<file path="src/rtl/operand_sequencer.sv">
// ---------------------------------------------------------------------------
// operand_sequencer
//
// Purpose:
//   Operand stage in front of the ripple-carry adder. A single switch bus is
//   shared by both operands. The first load press captures operand A together
//   with the carry-in. The second press captures operand B. After the adder has
//   had SETTLE cycles to settle, its {carry, sum} is registered as a stable
//   result for the LEDR display.
//
// Parameters:
//   WIDTH   operand / adder data width
//   SETTLE  cycles from the B capture edge to the result capture edge (>= 1)
//
// Ports:
//   clk         system clock, all state changes on the rising edge
//   reset       synchronous, active-high reset
//   data_in     shared operand bus (switches)
//   cin_in      carry-in request, sampled together with operand A
//   load        load key level; its rising edge is detected internally
//   sum_in      sum returned from the adder
//   cout_in     carry-out returned from the adder
//   a_out       registered operand A driven to the adder
//   b_out       registered operand B driven to the adder
//   c_out       registered carry-in driven to the adder
//   result_out  registered {cout_in, sum_in}
//   valid       high while result_out belongs to the current A/B pair
//   state_out   FSM state: 00 S_A, 01 S_B, 10 S_SETTLE, 11 S_DONE
// ---------------------------------------------------------------------------
module operand_sequencer #(
  parameter int WIDTH  = 4,
  parameter int SETTLE = 2
) (
  input  logic             clk,
  input  logic             reset,
  input  logic [WIDTH-1:0] data_in,
  input  logic             cin_in,
  input  logic             load,
  input  logic [WIDTH-1:0] sum_in,
  input  logic             cout_in,
  output logic [WIDTH-1:0] a_out,
  output logic [WIDTH-1:0] b_out,
  output logic             c_out,
  output logic [WIDTH:0]   result_out,
  output logic             valid,
  output logic [1:0]       state_out
);

  localparam int                CNT_W    = $clog2(SETTLE) + 1;
  localparam logic [CNT_W-1:0] CNT_LAST = CNT_W'(SETTLE - 1);
  localparam logic [CNT_W-1:0] CNT_ONE  = CNT_W'(1);

  typedef enum logic [1:0] {
    S_A      = 2'b00,
    S_B      = 2'b01,
    S_SETTLE = 2'b10,
    S_DONE   = 2'b11
  } state_t;

  state_t           state_q, state_d;
  logic [WIDTH-1:0] a_q, a_d;
  logic [WIDTH-1:0] b_q, b_d;
  logic             c_q, c_d;
  logic [WIDTH:0]   result_q, result_d;
  logic             valid_q, valid_d;
  logic [CNT_W-1:0] cnt_q, cnt_d;
  logic             load_q, load_d;
  logic             rise;

  // A key held down across reset must not count as a press, which is why the
  // edge register comes out of reset as 1 rather than 0.
  assign rise = load & ~load_q;

  // Next-state and datapath logic. Everything holds by default; each state only
  // overrides the registers it is allowed to touch, so operands change solely on
  // their own capture edge.
  always_comb begin
    state_d  = state_q;
    a_d      = a_q;
    b_d      = b_q;
    c_d      = c_q;
    result_d = result_q;
    valid_d  = valid_q;
    cnt_d    = cnt_q;
    load_d   = load;

    case (state_q)
      S_A: begin
        if (rise) begin
          a_d     = data_in;
          c_d     = cin_in;
          state_d = S_B;
        end
      end

      S_B: begin
        if (rise) begin
          b_d     = data_in;
          cnt_d   = '0;
          state_d = S_SETTLE;
        end
      end

      // Presses here are dropped on purpose: the operands on the adder must not
      // move while its outputs are still rippling.
      S_SETTLE: begin
        cnt_d = cnt_q + CNT_ONE;
        if (cnt_q == CNT_LAST) begin
          result_d = {cout_in, sum_in};
          valid_d  = 1'b1;
          state_d  = S_DONE;
        end
      end

      // A press here starts the next operation by capturing a new A; the old
      // result stays visible but is no longer flagged valid.
      S_DONE: begin
        if (rise) begin
          a_d     = data_in;
          c_d     = cin_in;
          valid_d = 1'b0;
          state_d = S_B;
        end
      end

      default: state_d = S_A;
    endcase
  end

  // State register. Reset has priority over every other event in every state.
  always_ff @(posedge clk) begin
    if (reset) begin
      state_q  <= S_A;
      a_q      <= '0;
      b_q      <= '0;
      c_q      <= 1'b0;
      result_q <= '0;
      valid_q  <= 1'b0;
      cnt_q    <= '0;
      load_q   <= 1'b1;
    end else begin
      state_q  <= state_d;
      a_q      <= a_d;
      b_q      <= b_d;
      c_q      <= c_d;
      result_q <= result_d;
      valid_q  <= valid_d;
      cnt_q    <= cnt_d;
      load_q   <= load_d;
    end
  end

  assign a_out      = a_q;
  assign b_out      = b_q;
  assign c_out      = c_q;
  assign result_out = result_q;
  assign valid      = valid_q;
  assign state_out  = state_q;

endmodule

</file>
<file path="config.mk">
export PLATFORM = asap7
export DESIGN_NAME = operand_sequencer
export DESIGN_NICKNAME = d
export VERILOG_FILES = /design/src/rtl/operand_sequencer.sv
export SDC_FILE = /design/constraint.sdc
export NUM_CORES = 1
export LEC_CHECK = 0
export ABC_AREA = 1
export BUFFER_PORTS_ARGS = -buffer_cell BUFx2_ASAP7_75t_R
export CAP_MARGIN = 40
export CORE_ASPECT_RATIO = 1.4
export CORE_MARGIN = 2
export CORE_UTILIZATION = 53
export CORNER = TC
export CTS_CLUSTER_SIZE = 14
export DETAILED_ROUTE_END_ITERATION = 16
export PLACE_DENSITY = 0.8
export REMOVE_ABC_BUFFERS = 1
export SYNTH_ARGS = -nofsm -noshare
export SYNTH_HDL_FRONTEND = slang
export SYNTH_SLANG_ARGS = --single-unit
</file>
<file path="constraint.sdc">
# times in ps, capacitances in fF
create_clock -name clk -period 200 [get_ports clk]
set_input_delay 50 -clock clk [delete_from_list [all_inputs] [get_ports clk]]
set_output_delay 50 -clock clk [all_outputs]
set_load 1 [all_outputs]
</file>
==> results.md <==
- The flow ran to the end, but the final reports show violations.
- The checks that failed: negative setup slack.
- The remaining max-slew budget at the tightest pin is 0.832.
- The later pin in the worst-skew pair is clocked with a latency of 46 ps.
- The maximum number of pins on one net before global-route repair is 12.
- The count of buffers added on input and output ports is 29.
- The first-pass GRT wire length is 481 um.
- The maximum resistive drop on vdd is 5.34 mV.
- The worst setup path is captured at a primary output.
- Of the total power, the clock network draws 0.241.
- The instance count after placement with tap cells included is 192.
- The count of endpoints failing hold in the final timing report is 0.
- The TritonCTS clock tree is done.
- The number of slew-limit violations in the final report was 0.
- The initial standard-cell utilization of the core is 0.567.
- For this run, the number of Yosys warnings is 1.
- The number of detailed-route iterations in the first pass is 3.
- The launch instance of the worst register-to-register path is state_out[0]$_SDFFE_PP0P_.
- Total power for the finished layout comes to between 200 and 250 uW.
- The total DRC errors in the routed layout is 0.
- After detailed routing, the number of vias per cell comes to 5.17.
- The overall die width is 8.67 um.
- For this run, the register share of the synthesized area comes to 0.361.
- Power spread over the standard cell area amounts to 9970 nW/um^2.
- The switching power as a share of total power is 0.269.
- By area the synthesized netlist is led by DFFHQNx1_ASAP7_75t_R (36%), OAI21x1_ASAP7_75t_R (11%), AOI21x1_ASAP7_75t_R (8.7%), NOR2x2_ASAP7_75t_R (6.3%), NOR2x1_ASAP7_75t_R (5.4%).
- The final hold slack is approximately 22 ps.
- The area growth from synthesis to layout is 28.2%.
- Along the worst path, the maximum fanout reaches 2.
- The number of hold buffers added after CTS was 0.
- The reported net switching power is 55.6 uW.
- The post-layout net count is 174.
- Detailed routing inserted a total of 1059 vias.
- The count of routing violations after the opening detailed-route iteration is 20.
- The via count of the first global-routing pass is 1096.
- The final setup skew is 3.56 ps.
- Setup violations remaining at the end of the flow were counted as 4.
- Internal power comes to 151 uW.
- The worst setup path is launched from a register.
- Global routing finished with a remaining overflow of 0.
- The static leakage is 0.0215 uW.
- The root buffer cell chosen for the clock tree is BUFx2_ASAP7_75t_R.
- The data required time of the worst path is 150 ps.
- The sink count of the clock tree is 20.
- After clock tree synthesis, the clock-pin slew on the worst setup and hold paths is 32 ps.
- The number of synthesized register bits is 20.
- The remaining number of nets flagged by the antenna check after routing is 0.
- The floorplan step defined a core boundary enclosing 28.5 um^2.
- The path class of the tightest hold or removal check is input port to register.
- For this run, the total global-route usage over all layers was measured as 0.0398.
- The worst path arrival time is around 150 ps.
- Dividing the final minimum period by the clock period gives 1.01.
- The floorplan has 23 rows.
- The number of diodes is 0.
- Counting the fill cells in the layout gives 172.
- The portion of total power attributed to sequential cells is 0.587.
- The total number of H-tree levels is 1.
- The post-layout utilization of the core is 0.726.
- Derived from the worst setup path, the maximum achievable clock frequency is roughly 4.9 GHz.
- The detail-routed net length per standard cell is 1.48 um.
- By startpoint and endpoint, the worst setup path is classified as register to primary output.
- The die is around 11 um tall.
- The actual slew at the worst max-slew pin is 53.8 ps.
- The total wire length after detailed routing is slightly above 300 um.
- The area of the die is 91.3 um^2.
- The final weighted congestion in routability-driven placement is 0.508.
- Once detailed placement completed, the half-perimeter wirelength came to between 200 and 250 um.
- In this run the deepest clock path goes through 2 buffers.
- The beginning of the critical path is state_out[0]$_SDFFE_PP0P_.
- Counting I/O delays and the setup requirement, the final critical path takes 202 ps.
- The share of the synthesized area in the top cell type is 0.361.
- The number of unique standard cell types used by synthesis is 22.
- The largest total area in the synthesized netlist belongs to DFFHQNx1_ASAP7_75t_R.
- The startpoint of the worst hold path is reset.
- In this run the mean area of a mapped cell was 0.139 um^2.
- The number of clock buffers inserted by TritonCTS is 3.
- The number of top-level pins is 30.
- The final worst slack is -2.46 ps.
- The final cell count without fillers is 205.
- Synthesis produced 116 cells.
- The fraction of layout instances using a drive strength above 1 is 0.465.
- Setup repair after global routing could not meet its margin everywhere.
- Across the run, the number of max-cap violations was 0.
- In this run the cell area of the synthesized design comes to 16.2 um^2.
- The share of total power dissipated in combinational logic is 0.171.
## placed cells by master, fill, tap and decap left out
cell type             Yosys  final
BUFx6f_ASAP7_75t_R        0      6
XOR2x2_ASAP7_75t_R        1      1
INVx11_ASAP7_75t_R        1      1
NOR2x2_ASAP7_75t_R        7      7
NAND2x1_ASAP7_75t_R       3      4
NOR2x1_ASAP7_75t_R       10     10
BUFx2_ASAP7_75t_R         1     30
INVx3_ASAP7_75t_R         1      1
OR2x2_ASAP7_75t_R         1      1
AOI21x1_ASAP7_75t_R      12     12
AND2x4_ASAP7_75t_R        4      4
OAI21x1_ASAP7_75t_R      15     15
INVx2_ASAP7_75t_R         1      1
NAND2x2_ASAP7_75t_R       2      3
AO21x1_ASAP7_75t_R        3      3
INVx1_ASAP7_75t_R        17     17
DFFHQNx2_ASAP7_75t_R      0      1
NAND3x1_ASAP7_75t_R       5      5
DFFHQNx1_ASAP7_75t_R     20     19
BUFx3_ASAP7_75t_R         0     10
INVx5_ASAP7_75t_R         1      1
XNOR2x2_ASAP7_75t_R       1      1
AND2x2_ASAP7_75t_R        6      6
## layout make-up
| type | count | area, um^2 | share of cell area |
|---|---|---|---|
| multi-input combinational | 72 | 8.41 | 0.406 |
| sequential | 20 | 5.85 | 0.282 |
| timing repair buffer | 43 | 3.72 | 0.180 |
| tap | 46 | 1.34 | 0.0648 |
| inverter | 21 | 1.17 | 0.0563 |
| clock buffer | 3 | 0.219 | 0.0106 |
## final timing paths
kind	cells after the start	end	slack [ps]
min reg2reg	3	a_out[2]$_SDFFE_PP0P_	63
max reg2reg	7	valid$_SDFFE_PP0P_	-1
min	2	state_out[1]$_SDFFE_PP0P_	22
max	3	state_out[0]	-2
## registers in the layout, indices dropped and copies added (netlist names)
signal and flops:
load_q 1, valid 1, cnt_q 2, c_out 1, b_out 4, result_out 5, state_out 2, a_out 4
## cell families after synthesis
kind of cell	synth area share
compound gates	0.211
xor+xnor	0.0199
buf+inv	0.133
flops	0.361
simple gates	0.275
## critical path, cell delays in order (launching register included)
cell and delay (ps):
DFFHQNx1_ASAP7_75t_R 58, BUFx6f_ASAP7_75t_R 26, INVx11_ASAP7_75t_R 8, BUFx6f_ASAP7_75t_R 14
## metal layers
| layer | track usage | vias to the layer above | wire length (um) |
|---|---|---|---|
| M1 | - | 445 | - |
| M2 | 0.0711 | 549 | 102 |
| M3 | 0.0836 | 51 | 156 |
| M4 | 0.0229 | 14 | 32 |
| M5 | 0.0156 | 0 | 12 |
| M6 | 0 | 0 | 0 |
| M7 | 0 | - | 0 |
## per-stage QoR
stage | area (um^2) | worst slack, ps | TNS (ps)
final | 20.7 | -2.46 | -5.69
after global routing | 20.7 | -8.53 | -56.4
after CTS | 20.0 | -2.27 | -3.90
after detailed placement | 19.2 | -2.65 | -4.91
after global placement | 19.2 | 2.27 | 0
after floorplan | 15.2 | -24.0 | -256
## synth_stat cells
| library cell | number |
|---|---|
| BUFx4f_ASAP7_75t_R | 1 |
| AND2x2_ASAP7_75t_R | 6 |
| INVx11_ASAP7_75t_R | 1 |
| NAND2x1_ASAP7_75t_R | 3 |
| DFFHQNx1_ASAP7_75t_R | 20 |
| NAND3x1_ASAP7_75t_R | 5 |
| BUFx2_ASAP7_75t_R | 1 |
| NOR2x1_ASAP7_75t_R | 10 |
| INVx2_ASAP7_75t_R | 1 |
| AOI21x1_ASAP7_75t_R | 12 |
| NAND2x2_ASAP7_75t_R | 2 |
| AO21x1_ASAP7_75t_R | 3 |
| NOR2x2_ASAP7_75t_R | 7 |
| XNOR2x2_ASAP7_75t_R | 1 |
| BUFx12f_ASAP7_75t_R | 3 |
| INVx1_ASAP7_75t_R | 17 |
| OR2x2_ASAP7_75t_R | 1 |
| AND2x4_ASAP7_75t_R | 4 |
| INVx3_ASAP7_75t_R | 1 |
| XOR2x2_ASAP7_75t_R | 1 |
| INVx5_ASAP7_75t_R | 1 |
| OAI21x1_ASAP7_75t_R | 15 |
## power by group through the flow
stage               logic, uW  registers, uW  clock network [uW]
floorplan                17.7            128                   0
global placement         31.3            126                   0
detailed placement       31.8            127                   0
CTS                      34.2            121                50.0
global route             36.9            121                53.8
finish                   35.4            121                49.8
## timing repair
action | in CTS | in global routing
cloned | 0 | 2
gates resized for setup | 7 | 3
endpoints found under the setup margin | 5 | 18
pin swaps | 1 | 6
setup buffers | 4 | 4
(Power assumes the default switching activity.)
